### src/rtl/data_mem_arbiter.sv
// rtl/data_mem_arbiter.sv - two-port round-robin arbiter in front of a single data memory

module data_mem_arbiter #(
  parameter int ADDRESS_WIDTH = 32,
  parameter int DATA_WIDTH    = 32
) (
  input  logic                     clk,
  input  logic                     rst_n,
  input  logic                     req0,
  input  logic                     req1,
  input  logic                     we0,
  input  logic                     we1,
  input  logic                     mode0,
  input  logic                     mode1,
  input  logic [ADDRESS_WIDTH-1:0] addr0,
  input  logic [ADDRESS_WIDTH-1:0] addr1,
  input  logic [DATA_WIDTH-1:0]    wdata0,
  input  logic [DATA_WIDTH-1:0]    wdata1,
  output logic                     gnt0,
  output logic                     gnt1,
  output logic                     rvalid0,
  output logic                     rvalid1,
  output logic [DATA_WIDTH-1:0]    rdata0,
  output logic [DATA_WIDTH-1:0]    rdata1,
  output logic                     err0,
  output logic                     err1,
  output logic                     mem_WE,
  output logic                     mem_addr_mode,
  output logic [ADDRESS_WIDTH-1:0] mem_A,
  output logic [DATA_WIDTH-1:0]    mem_WD,
  input  logic [DATA_WIDTH-1:0]    mem_RD
);

  // Arbiter state remembers which port was granted most recently.
  typedef enum logic {
    LAST_P0 = 1'b0,
    LAST_P1 = 1'b1
  } arb_state_t;

  arb_state_t state_q;
  arb_state_t state_d;

  // Word accesses must be 4-byte aligned; byte accesses never fault.
  logic mis0;
  logic mis1;

  assign mis0 = ~mode0 & (addr0[1:0] != 2'b00);
  assign mis1 = ~mode1 & (addr1[1:0] != 2'b00);

  // Arbiter state register; reset favours port 0 at the first contention.
  always_ff @(posedge clk) begin
    if (!rst_n) begin
      state_q <= LAST_P1;
    end else begin
      state_q <= state_d;
    end
  end

  // Grant selection and memory-port mux; grants are held off during reset.
  always_comb begin
    gnt0          = 1'b0;
    gnt1          = 1'b0;
    state_d       = state_q;
    mem_WE        = 1'b0;
    mem_addr_mode = 1'b0;
    mem_A         = '0;
    mem_WD        = '0;

    if (rst_n) begin
      if (req0 && req1) begin
        if (state_q == LAST_P1) begin
          gnt0 = 1'b1;
        end else begin
          gnt1 = 1'b1;
        end
      end else if (req0) begin
        gnt0 = 1'b1;
      end else if (req1) begin
        gnt1 = 1'b1;
      end
    end

    if (gnt0) begin
      state_d       = LAST_P0;
      mem_WE        = we0 & ~mis0;
      mem_addr_mode = mode0;
      mem_A         = addr0;
      mem_WD        = wdata0;
    end else if (gnt1) begin
      state_d       = LAST_P1;
      mem_WE        = we1 & ~mis1;
      mem_addr_mode = mode1;
      mem_A         = addr1;
      mem_WD        = wdata1;
    end
  end

  // Port 0 response: one-cycle pulse, load data captured, faults clear rdata.
  always_ff @(posedge clk) begin
    if (!rst_n) begin
      rvalid0 <= 1'b0;
      err0    <= 1'b0;
      rdata0  <= '0;
    end else begin
      rvalid0 <= gnt0;
      err0    <= gnt0 & mis0;
      if (gnt0) begin
        if (mis0) begin
          rdata0 <= '0;
        end else if (!we0) begin
          rdata0 <= mem_RD;
        end
      end
    end
  end

  // Port 1 response: same behaviour as port 0.
  always_ff @(posedge clk) begin
    if (!rst_n) begin
      rvalid1 <= 1'b0;
      err1    <= 1'b0;
      rdata1  <= '0;
    end else begin
      rvalid1 <= gnt1;
      err1    <= gnt1 & mis1;
      if (gnt1) begin
        if (mis1) begin
          rdata1 <= '0;
        end else if (!we1) begin
          rdata1 <= mem_RD;
        end
      end
    end
  end

endmodule

### config.mk
export PLATFORM = asap7
export DESIGN_NAME = data_mem_arbiter
export DESIGN_NICKNAME = d
export VERILOG_FILES = /design/src/rtl/data_mem_arbiter.sv
export SDC_FILE = /design/constraint.sdc
export NUM_CORES = 1
export LEC_CHECK = 0
export ABC_AREA = 0
export BUFFER_PORTS_ARGS = -buffer_cell BUFx2_ASAP7_75t_R
export CORE_MARGIN = 1.2
export CORE_UTILIZATION = 48
export CORNER = WC
export CTS_CLUSTER_SIZE = 12
export DETAILED_ROUTE_END_ITERATION = 16
export PLACE_DENSITY = 0.88
export SETUP_SLACK_MARGIN = 50.0
export SYNTH_ARGS = -nofsm -noshare
export SYNTH_HDL_FRONTEND = slang
export SYNTH_SLANG_ARGS = --single-unit
### constraint.sdc
# times in ps, capacitances in fF
create_clock -name clk -period 670 [get_ports clk]
set_input_delay 33.5 -clock clk [delete_from_list [all_inputs] [get_ports clk]]
set_output_delay 33.5 -clock clk [all_outputs]
set_load 2 [all_outputs]
# Word-level counts from Yosys, hierarchy flattened
# Index checks and enable logic that the tools add are counted.
# totals
regBits	69
in_bits	168
output_inout_bits	136
elab_cells	48
# op_classes
eq_ne	2
muxes	23
n_bitwise	10
reduce_logical	6
# ops
operator	n
2-to-1 mux 32 bit	8
2-to-1 mux 1 bit	15
AND 1 bit	6
nonzero test 2 bit	3
!= test 2 x 1 -> 1 bit, second input constant	2
NOT 1 bit	4
AND reduction 2 bit	2
logical AND 1 bit	1

# Depth between registers and ports, before layout
# Gate-level depths: netlist of the first run.
# logic_depth
word_depth	6
mapped_depth	8
ltp_nobuf	5

# Worst setup path before layout of the first run
# OpenSTA, ideal clock, no wires.
# synth_path
kind	reg2out
start	register state_q
end	output mem_A[20]
arrival_ps	296.3
required_ps	636.5
path_slack_ps	340.2
stages_incl_launch_ff	8
n_path_buf	3
cell_sequence	DFFHQNx1 INVx1 AO21x1 BUFx6f INVx11 BUFx12f BUFx6f AO22x2
# synth_between
elab_chain_len	5
elab_cells_between_ends	8
cone_classes	mux (8)
# synth_lines
element	line_no	source
start, declared	40	arb_state_t state_q;
start signal, assigned	55	state_q <= state_d;
2-to-1 mux 1 bit	71	if (state_q == LAST_P1) begin
2-to-1 mux 1 bit	70	if (req0 && req1) begin
2-to-1 mux 1 bit	69	if (rst_n) begin
net gnt1	20	output logic gnt1,
2-to-1 mux 32 bit	89	end else if (gnt1) begin
2-to-1 mux 32 bit	83	if (gnt0) begin
end, declared	29	output logic [ADDRESS_WIDTH-1:0] mem_A,
# The timed path passes the listed nets, and every way through them passes these cells.

# Worst setup path after layout of the first run
# layout_path
start	register state_q
end	output mem_WE
# layout_between
elab_chain_len	5
elab_cells_between_ends	8
cone_classes	mux (8)
# layout_lines
element	line_no	source
2-to-1 mux 1 bit	71	
2-to-1 mux 1 bit	70	
2-to-1 mux 1 bit	69	
2-to-1 mux 1 bit	89	
2-to-1 mux 1 bit *	83	
end, declared	27	output logic mem_WE,
# Every way passes the cells marked *; elsewhere a longest branch is shown, timed or not.

==> impl_metrics.env, run 1 <==
export IMPL_status="finished clean"
export IMPL_grt_setup_unrepaired="no"
export IMPL_fin_total_pwr_uw=230
export IMPL_p_sw_frac=0.284
export IMPL_syn_area_um2=58.9
export IMPL_cts_root_buffer="BUFx4"
export IMPL_synth_top_area_cell="DFFHQNx1"
export IMPL_wirelength_mm=2.07
export IMPL_p_int_uw=163
export IMPL_hold_end="rdata0[31]$_SDFFE_PN0P_"
export IMPL_dr_total_vias=6116
export IMPL_rows=40
export IMPL_grtUsagem2=0.223
export IMPL_grt_first_pass_wirelength_mm=3.00
export IMPL_r2r_slack_ps=164
export IMPL_whs_path_depth=3
export IMPL_avgSynthCellArea_um2=0.125
export IMPL_hp_class="in -> reg"
export IMPL_area_growth_pct=39.9
export IMPL_clk_latency_ps=90
export IMPL_grt_busiest_layer="M3"
export IMPL_end_kind="output pin"
export IMPL_use_m4=0.0941
export IMPL_fin_crit_ps=591
export IMPL_synth_most_common_cell="INVx1"
export IMPL_timing_setup_tns_ps=0
export IMPL_synth_fa_ha_area_frac=0
export IMPL_drive_gt1_frac=0.617
export IMPL_synth_cell_types=23
export IMPL_hold_viol=0
export IMPL_drc=0
export IMPL_diodes=0
export IMPL_yosys_warnings=1
export IMPL_ys_ff_latch=69
export IMPL_initial_utilization=0.495
export IMPL_dr_pass1_iters=4
export IMPL_die_w_um=13.5
export IMPL_cap_violations=0
export IMPL_synthArstFlopShare=0
export IMPL_seq_area_frac_synth=0.341
export IMPL_start_kind="flip-flop"
export IMPL_synth_area_leaders="DFFHQNx1, OA21x2, AO22x1"
export IMPL_ant_nets=0
export IMPL_synth_flop_cell="DFFHQNx1"
export IMPL_nets=937
export IMPL_clkTransAtPathRegs_ps=33
export IMPL_pin_count=304
export IMPL_die_area_um2=182
export IMPL_synth_top_cell_area_share=0.341
export IMPL_hpwl_mm=1.56
export IMPL_r2r_end="rdata0[7]$_SDFFE_PN0P_"
export IMPL_ir_drop_mv=2.22
export IMPL_r2r_start="state_q$_SDFFE_PN1P_"
export IMPL_place_port_buffers=303
export IMPL_final_max_slew_viol_count=0
export IMPL_synth_comb_area_leader="compound AO/OA/AOI/OAI gates"
export IMPL_ys_top_cells_by_count="INVx1, DFFHQNx1, OA21x2, AO22x1, BUFx2"
export IMPL_drtIter0Drc=140
export IMPL_overflow=0
export IMPL_seqPwrFrac=0.446
export IMPL_m2Wirelength_um=569
export IMPL_hold_start="mem_RD[31]"
export IMPL_clockBufferDepth=2
export IMPL_p_leak_nw=1150
export IMPL_path_class="reg -> out"
export IMPL_combPwrFrac=0.281
export IMPL_vias_per_cell=7.17
export IMPL_first_global_vias=5906
export IMPL_power_clock_fraction=0.274
export IMPL_m4WireLength_um=353
export IMPL_core_region_area_um2=119
export IMPL_grt_max_degree=100
export IMPL_cellPowerDensity_nw_per_um2=2790
export IMPL_syn_nets=639
export IMPL_max_slew_margin=0.287
export IMPL_routabilityCongestion=0.633
export IMPL_finalSetupViolations=0
export IMPL_cts_tree="built"
export IMPL_drt_wirelength_per_cell_um=2.42
export IMPL_clock_sinks=69
export IMPL_grt_total_usage=0.130
export IMPL_cts_htree_levels=3
export IMPL_tightest_slew_ps=228
export IMPL_post_route_period_util=0.882
export IMPL_worst_ep_arrival_time_ps=557
export IMPL_die_height_um=13.5
export IMPL_yosys_area_share_simple=0.122
export IMPL_worst_path_max_fanout=69
export IMPL_worst_clock_skew_ps=5.43
export IMPL_rr_worst_depth=4
export IMPL_p_sw_uw=65.2
export IMPL_synth_compound_area_frac=0.389
export IMPL_m3_usage=0.246
export IMPL_fmax_ghz=1.69
export IMPL_required_ps=637
export IMPL_synth_xor_area_frac=0
export IMPL_wl_m3_um=918
export IMPL_numCtsBuffers=9
export IMPL_ctsResizeCount=0
export IMPL_synthCells=471
## power groups by stage
stage / clock network (mW) / registers, mW / logic [mW]
after floorplan: 0 / 0.106 / 0.0373
after global placement: 0 / 0.106 / 0.0607
after detailed placement: 0 / 0.106 / 0.0614
after CTS: 0.0624 / 0.102 / 0.0643
after global routing: 0.0654 / 0.103 / 0.0673
final: 0.0629 / 0.102 / 0.0645
## layout by cell type (no fill, tap or decap)
cell type  count
OAI21x1        2
INVx11         1
BUFx4f         5
AO21x1         2
NAND2x1        4
DFFHQNx1      69
AO22x1        46
AO21x2        32
AO22x2        19
INVx3          1
NOR2x1         3
OA21x2        65
OR2x2          2
AND3x4         1
INVx2          1
BUFx2        338
AND4x1        33
AND3x1        32
AO33x2         1
BUFx4          9
BUFx3          2
AO32x1        32
INVx1         73
## worst max-delay path, cell delays in order (launching register included)
cell and delay, ps:
DFFHQNx1 85, AO21x2 108, INVx3 121, AO33x2 105, BUFx2 37
## routing by layer
layer,part of all wire,vias to the layer above
M1,-,2313
M2,0.28,3024
M3,0.44,604
M4,0.17,175
M5,0.11,0
M6,0,0
M7,0,-
## final cells by class
| class | count | area (µm²) |
|---|---|---|
| clock buffer | 15 | 1.57 |
| fill | 600 | 36.5 |
| inverter | 76 | 3.51 |
| multi-input combinational | 274 | 30.2 |
| sequential | 69 | 20.1 |
| tap | 80 | 2.33 |
| timing repair buffer | 339 | 24.7 |
## through the flow
stage	hold WS, ps	cell area (µm²)	utilization	worst slack, ps	instances
2_1_floorplan	40.8	58.9	-	340	471
3_3_place_gp	74.1	78.3	0.658	138	803
3_5_place_dp	76.1	78.3	0.658	132	803
4_1_cts	2.31	82.3	0.692	73.1	852
5_1_grt	1.02	82.4	0.693	57.1	853
6_report	2.28	82.4	0.693	79.2	853
## cell families after synthesis
logic type,after synthesis
buffers and inverters,129
AND/OR/NAND/NOR,75
AO/OA/AOI/OAI,198
flip-flops,69
## repair_timing
item	in CTS	in global routing
endpoints found under the setup margin	0	55
setup buffers	0	0
endpoints found under the hold margin	37	0
hold buffers	34	0
## registers in the layout, indices dropped and copies added (netlist names)
signal   count
rdata0      32
rdata1      32
err1         1
state_q      1
err0         1
rvalid1      1
rvalid0      1
## worst max-delay path by stage
stage,to,slack [ps],start
2_1_floorplan,mem_A[20],340,state_q$_SDFFE_PN1P_
6_report,mem_WE,79,state_q$_SDFFE_PN1P_
3_3_place_gp,rdata0[15]$_SDFFE_PN0P_,138,rst_n
5_1_grt,mem_WE,57,state_q$_SDFFE_PN1P_
3_5_place_dp,rdata0[7]$_SDFFE_PN0P_,132,rst_n
4_1_cts,mem_WE,73,state_q$_SDFFE_PN1P_
Note: power is estimated with default switching activity, not from simulation.
==> run 2, diff against run 1 <==
--- a/config.mk
+++ b/config.mk
@@ -10,6 +10,7 @@
 export CORE_MARGIN = 1.2
 export CORE_UTILIZATION = 48
 export CORNER = WC
+export CTS_BUF_LIST = BUFx8_ASAP7_75t_R BUFx16f_ASAP7_75t_R
 export CTS_CLUSTER_SIZE = 12
 export DETAILED_ROUTE_END_ITERATION = 16
 export PLACE_DENSITY = 0.88
==> run 2 against run 1 <==
Against the previous run: clock power is 40% higher; utilization grew 0.64 points; die area stayed put; sequential cell count did not move; routed wire length down 0.15%; first-iteration DRC count shrank 20%; register-to-register slack better by 3 ps; critical path type unchanged; clock skew is 1.8 ps lower; hold slack improved by 11 ps; largest cell class unchanged.
==> impl_metrics.env, run 2 (synthesis results as in run 1) <==
export IMPL_numCtsBuffers=9
export IMPL_dr_pass1_iters=4
export IMPL_path_class="reg -> out"
export IMPL_routabilityCongestion=0.633
export IMPL_crit_path_top_delay_cell="AO21x2"
export IMPL_rows=40
export IMPL_final_max_slew_viol_count=0
export IMPL_drc=0
export IMPL_p_leak_nw=1170
export IMPL_seqPwrFrac=0.403
export IMPL_drt_wirelength_per_cell_um=2.43
export IMPL_grt_setup_unrepaired="no"
export IMPL_power_clock_fraction=0.345
export IMPL_p_sw_frac=0.257
export IMPL_cts_tree="built"
export IMPL_final_common_cell="BUFx2"
export IMPL_clockBufferDepth=2
export IMPL_worst_path_max_fanout=99
export IMPL_fmax_ghz=1.61
export IMPL_hold_viol=0
export IMPL_grt_max_degree=100
export IMPL_reg_top3="rdata0 x32, rdata1 x32"
export IMPL_status="finished clean"
export IMPL_die_area_um2=182
export IMPL_start_kind="flip-flop"
export IMPL_post_route_period_util=0.924
export IMPL_cts_setup_buffers=0
export IMPL_utilization=0.699
export IMPL_p_int_uw=189
export IMPL_crit_path_start="state_q$_SDFFE_PN1P_"
export IMPL_core_region_area_um2=119
export IMPL_cp_endpoint="mem_WE"
export IMPL_timing_setup_tns_ps=0
export IMPL_drive_gt1_frac=0.616
export IMPL_max_slew_margin=0.225
export IMPL_hpwl_mm=1.56
export IMPL_rr_worst_depth=4
export IMPL_die_w_um=13.5
export IMPL_vias_per_cell=7.19
export IMPL_dr_total_vias=6121
export IMPL_layout_common_cells="BUFx2, INVx1, DFFHQNx1"
export IMPL_overflow=0
export IMPL_p_sw_uw=65.8
export IMPL_die_height_um=13.5
export IMPL_finalSetupViolations=0
export IMPL_nFillCells=599
export IMPL_crit_path_max_incr_delay_ps=134
export IMPL_r2r_start="state_q$_SDFFE_PN1P_"
export IMPL_cts_root_buffer="BUFx8"
export IMPL_pin_count=304
export IMPL_r2r_end="rdata0[7]$_SDFFE_PN0P_"
export IMPL_drtIter0Drc=112
export IMPL_initial_utilization=0.495
export IMPL_wirelength_mm=2.07
export IMPL_worst_clock_skew_ps=3.62
export IMPL_first_global_vias=5901
export IMPL_worst_ep_arrival_time_ps=586
export IMPL_fin_crit_ps=619
export IMPL_nets=935
export IMPL_diodes=0
export IMPL_hp_class="in -> reg"
export IMPL_place_port_buffers=303
export IMPL_path_cells="INVx1 -> AO21x2 -> INVx11 -> AO33x2 -> BUFx2"
export IMPL_fin_total_pwr_uw=256
export IMPL_area_growth_pct=41.2
export IMPL_clkTransAtPathRegs_ps=21
export IMPL_cap_violations=0
export IMPL_r2r_slack_ps=167
export IMPL_grt_total_usage=0.131
export IMPL_ant_nets=0
export IMPL_grt_first_pass_wirelength_mm=3.01
export IMPL_tightest_slew_ps=248
export IMPL_ir_drop_mv=2.50
export IMPL_clock_sinks=69
export IMPL_clk_latency_ps=75
export IMPL_cts_htree_levels=3
export IMPL_end_kind="output pin"
export IMPL_combPwrFrac=0.252
export IMPL_required_ps=637
export IMPL_cellPowerDensity_nw_per_um2=3070
## run 2: worst max-delay path: cells and delay by family, from the launching register on
kind | cells | cell delay, ps
flip-flops | 1 | 82
buffers and inverters | 3 | 153
AO/OA/AOI/OAI | 2 | 228
## run 2: worst min path at each step
stage,from,to,slack (ps),cells after the start
after floorplan,req1,state_q$_SDFFE_PN1P_,41,2
final,rst_n,state_q$_SDFFE_PN1P_,14,2
after detailed placement,req1,state_q$_SDFFE_PN1P_,76,3
after global placement,req1,state_q$_SDFFE_PN1P_,74,3
after global routing,rst_n,state_q$_SDFFE_PN1P_,14,2
after CTS,mem_RD[28],rdata0[28]$_SDFFE_PN0P_,0.004,2
## run 2: power by group through the flow
stage	logic [mW]	clock network (mW)	registers (mW)
after floorplan	0.0373	0	0.106
after global placement	0.0607	0	0.106
after detailed placement	0.0614	0	0.106
after CTS	0.0641	0.0885	0.103
after global routing	0.0671	0.0916	0.103
final	0.0644	0.0883	0.103
## run 2: what timing repair did
item	CTS	global route
hold buffers	31	2
hold endpoints to repair	30	2
gates resized for setup	0	0
## run 2: layout make-up
class	instances	area [µm²]	share of cell area
flip-flops and latches	69	20.1	0.242
inverters	76	3.51	0.0422
multi-input cells	273	30.1	0.361
clock inverters	1	0.0437	0.000526
repair buffers	338	24.7	0.297
well taps	80	2.33	0.0280
clock buffers	14	2.45	0.0294
## run 2: stage by stage
step | worst slack [ps] | cells | instance area (µm²) | hold WS [ps]
after detailed placement | 132 | 803 | 78.3 | 76.1
after global placement | 138 | 803 | 78.3 | 74.1
after floorplan | 340 | 471 | 58.9 | 40.8
after CTS | 92.1 | 849 | 83.0 | 0.00396
after global routing | 51.6 | 851 | 83.2 | 13.9
final | 50.6 | 851 | 83.2 | 13.6
## run 2: layer usage
| metal | wire, µm | vias to the layer above | track usage |
|---|---|---|---|
| M1 | - | 2307 | - |
| M2 | 572 | 3051 | 0.224 |
| M3 | 913 | 581 | 0.246 |
| M4 | 352 | 178 | 0.0982 |
| M5 | 226 | 2 | 0.0858 |
| M6 | 0 | 2 | 0 |
| M7 | 0 | - | 0 |
==> run 3, diff against run 2 <==
--- a/config.mk
+++ b/config.mk
@@ -8,12 +8,12 @@
 export ABC_AREA = 0
 export BUFFER_PORTS_ARGS = -buffer_cell BUFx2_ASAP7_75t_R
 export CORE_MARGIN = 1.2
-export CORE_UTILIZATION = 48
+export CORE_UTILIZATION = 45
 export CORNER = WC
 export CTS_BUF_LIST = BUFx8_ASAP7_75t_R BUFx16f_ASAP7_75t_R
 export CTS_CLUSTER_SIZE = 12
 export DETAILED_ROUTE_END_ITERATION = 16
-export PLACE_DENSITY = 0.88
+export PLACE_DENSITY = 0.83
 export SETUP_SLACK_MARGIN = 50.0
 export SYNTH_ARGS = -nofsm -noshare
 export SYNTH_HDL_FRONTEND = slang
==> constraint.sdc (replaced) <==
# times in ps, capacitances in fF
create_clock -name clk -period 600 [get_ports clk]
set_input_delay 30 -clock clk [delete_from_list [all_inputs] [get_ports clk]]
set_output_delay 30 -clock clk [all_outputs]
set_load 2 [all_outputs]
==> run 3 against run 2 <==
Against the previous run: count of clock-buffer cells in the layout fell by 3; via count fell by 0.42%; final cell count rose by 0.94%; die area rose by 5.5%; hold slack improved by 2.9 ps; routed wire length fell by 2.3%; first-iteration DRC count rose by 31%; critical path depth did not move; largest cell class unchanged.
==> impl_metrics.env, run 3 (synthesis results as in run 1) <==
export IMPL_status="finished clean"
export IMPL_grtUsagem2=0.214
export IMPL_setup_ws_ps=141
export IMPL_die_area_um2=192
export IMPL_crit_cells=5
export IMPL_hp_class="in -> reg"
export IMPL_cp_endpoint="mem_WD[26]"
export IMPL_clock_sinks=69
export IMPL_path_class="reg -> out"
export IMPL_die_w_um=13.8
export IMPL_drc=0
export IMPL_grt_total_usage=0.123
export IMPL_end_kind="output pin"
export IMPL_place_inst=809
export IMPL_first_global_vias=5843
export IMPL_die_height_um=13.8
export IMPL_fmax_ghz=2.18
export IMPL_cts_root_buffer="BUFx8"
export IMPL_core_region_area_um2=126
export IMPL_final_cells=859
export IMPL_drtIter0Drc=147
export IMPL_crit_path_max_incr_delay_ps=80
export IMPL_r2r_start="state_q$_SDFFE_PN1P_"
export IMPL_ant_nets=0
export IMPL_cts_htree_levels=3
export IMPL_ctsResizeCount=0
export IMPL_grt_setup_unrepaired="no"
export IMPL_critPathBufInv=3
export IMPL_area_growth_pct=41.4
export IMPL_m3_usage=0.223
export IMPL_grt_first_pass_wirelength_mm=2.99
export IMPL_overflow=0
export IMPL_worst_clock_skew_ps=3.66
export IMPL_hold_viol=0
export IMPL_worst_ep_arrival_time_ps=429
export IMPL_cts_tree="built"
export IMPL_fin_crit_ps=459
export IMPL_pre_cts_slack_ps=194
export IMPL_clkTransAtPathRegs_ps=22
export IMPL_p_leak_nw=1170
export IMPL_r2r_slack_ps=192
export IMPL_cellPowerDensity_nw_per_um2=3270
export IMPL_reg_top3="rdata0 x32, rdata1 x32"
export IMPL_worst_path_max_fanout=99
export IMPL_hpwl_mm=1.55
export IMPL_clockBufferDepth=2
export IMPL_grt_busiest_layer="M3"
export IMPL_dr_pass1_iters=4
export IMPL_finalSetupViolations=0
export IMPL_fin_total_pwr_uw=273
export IMPL_initial_utilization=0.467
export IMPL_clk_latency_ps=74
export IMPL_rows=41
export IMPL_path_cells="INVx1 -> AO21x2 -> INVx11 -> AO22x1 -> BUFx2"
export IMPL_wirelength_mm=2.02
export IMPL_diodes=0
export IMPL_drive_gt1_frac=0.614
export IMPL_ir_drop_mv=1.40
export IMPL_rr_worst_depth=5
export IMPL_final_common_cell="BUFx2"
export IMPL_post_route_period_util=0.765
export IMPL_nets=940
export IMPL_required_ps=570
export IMPL_crit_path_start="state_q$_SDFFE_PN1P_"
export IMPL_cap_violations=0
export IMPL_dr_total_vias=6095
export IMPL_routabilityCongestion=0.637
export IMPL_layout_common_cells="BUFx2, INVx1, DFFHQNx1"
export IMPL_pin_count=304
export IMPL_r2r_end="rdata1[29]$_SDFFE_PN0P_"
export IMPL_drt_wirelength_per_cell_um=2.35
export IMPL_place_port_buffers=303
export IMPL_max_slew_margin=0.298
export IMPL_timing_setup_tns_ps=0
export IMPL_numCtsBuffers=9
export IMPL_grt_max_degree=100
export IMPL_use_m4=0.0870
export IMPL_tightest_slew_ps=225
export IMPL_crit_path_top_delay_cell="DFFHQNx1"
export IMPL_final_max_slew_viol_count=0
export IMPL_vias_per_cell=7.10
export IMPL_crit_family="compound AO/OA/AOI/OAI gates"
export IMPL_start_kind="flip-flop"
==> run 3: cell count changes in the layout (fill, tap and decap cells not counted) <==
| cell | delta |
|---|---|
| BUFx8 | -3 |
| BUFx5 | +2 |
| BUFx2 | +4 |
| INVx1 | +4 |
| BUFx3 | -1 |
==> run 3: worst min-delay path by stage <==
stage | from | end | depth (start not counted)
after CTS | rst_n | rdata1[25]$_SDFFE_PN0P_ | 2
final | rst_n | rdata1[25]$_SDFFE_PN0P_ | 2
after global placement | req1 | state_q$_SDFFE_PN1P_ | 3
after global routing | rst_n | rdata1[25]$_SDFFE_PN0P_ | 2
after detailed placement | req1 | state_q$_SDFFE_PN1P_ | 3
after floorplan | req1 | state_q$_SDFFE_PN1P_ | 2
==> run 3: what timing repair did <==
action	CTS	global route
setup buffers	0	0
hold buffers	34	0
endpoints found under the hold margin	32	0
==> run 3: layout make-up <==
type | count | area (µm²)
clock buffer | 11 | 1.92
clock inverter | 5 | 0.233
fill | 613 | 42.8
inverter | 76 | 3.50
multi-input combinational | 273 | 30.1
sequential | 69 | 20.1
tap | 82 | 2.39
timing repair buffer | 343 | 25.1
==> run 3: stage by stage <==
step           area [µm²]  hold WS [ps]   util
2_1_floorplan        58.9          37.3      -
3_3_place_gp         78.7          70.6  0.624
3_5_place_dp         78.7          72.1  0.624
4_1_cts              83.3          13.0  0.661
5_1_grt              83.3          14.5  0.661
6_report             83.3          16.4  0.661
==> run 3: routing by layer <==
metal	up-vias	wire length, µm	share of wire
M1	2318	-	-
M2	3041	592	0.29
M3	568	851	0.42
M4	168	338	0.17
M5	0	235	0.12
M6	0	0	0
M7	-	0	0
==> run 3: power breakdown <==
part           leakage, nW  internal, mW  switching (mW)
sequential             179         0.114         0.00111
clock                 38.4        0.0497          0.0360
combinational          952        0.0355          0.0354
total                 1170         0.199          0.0724
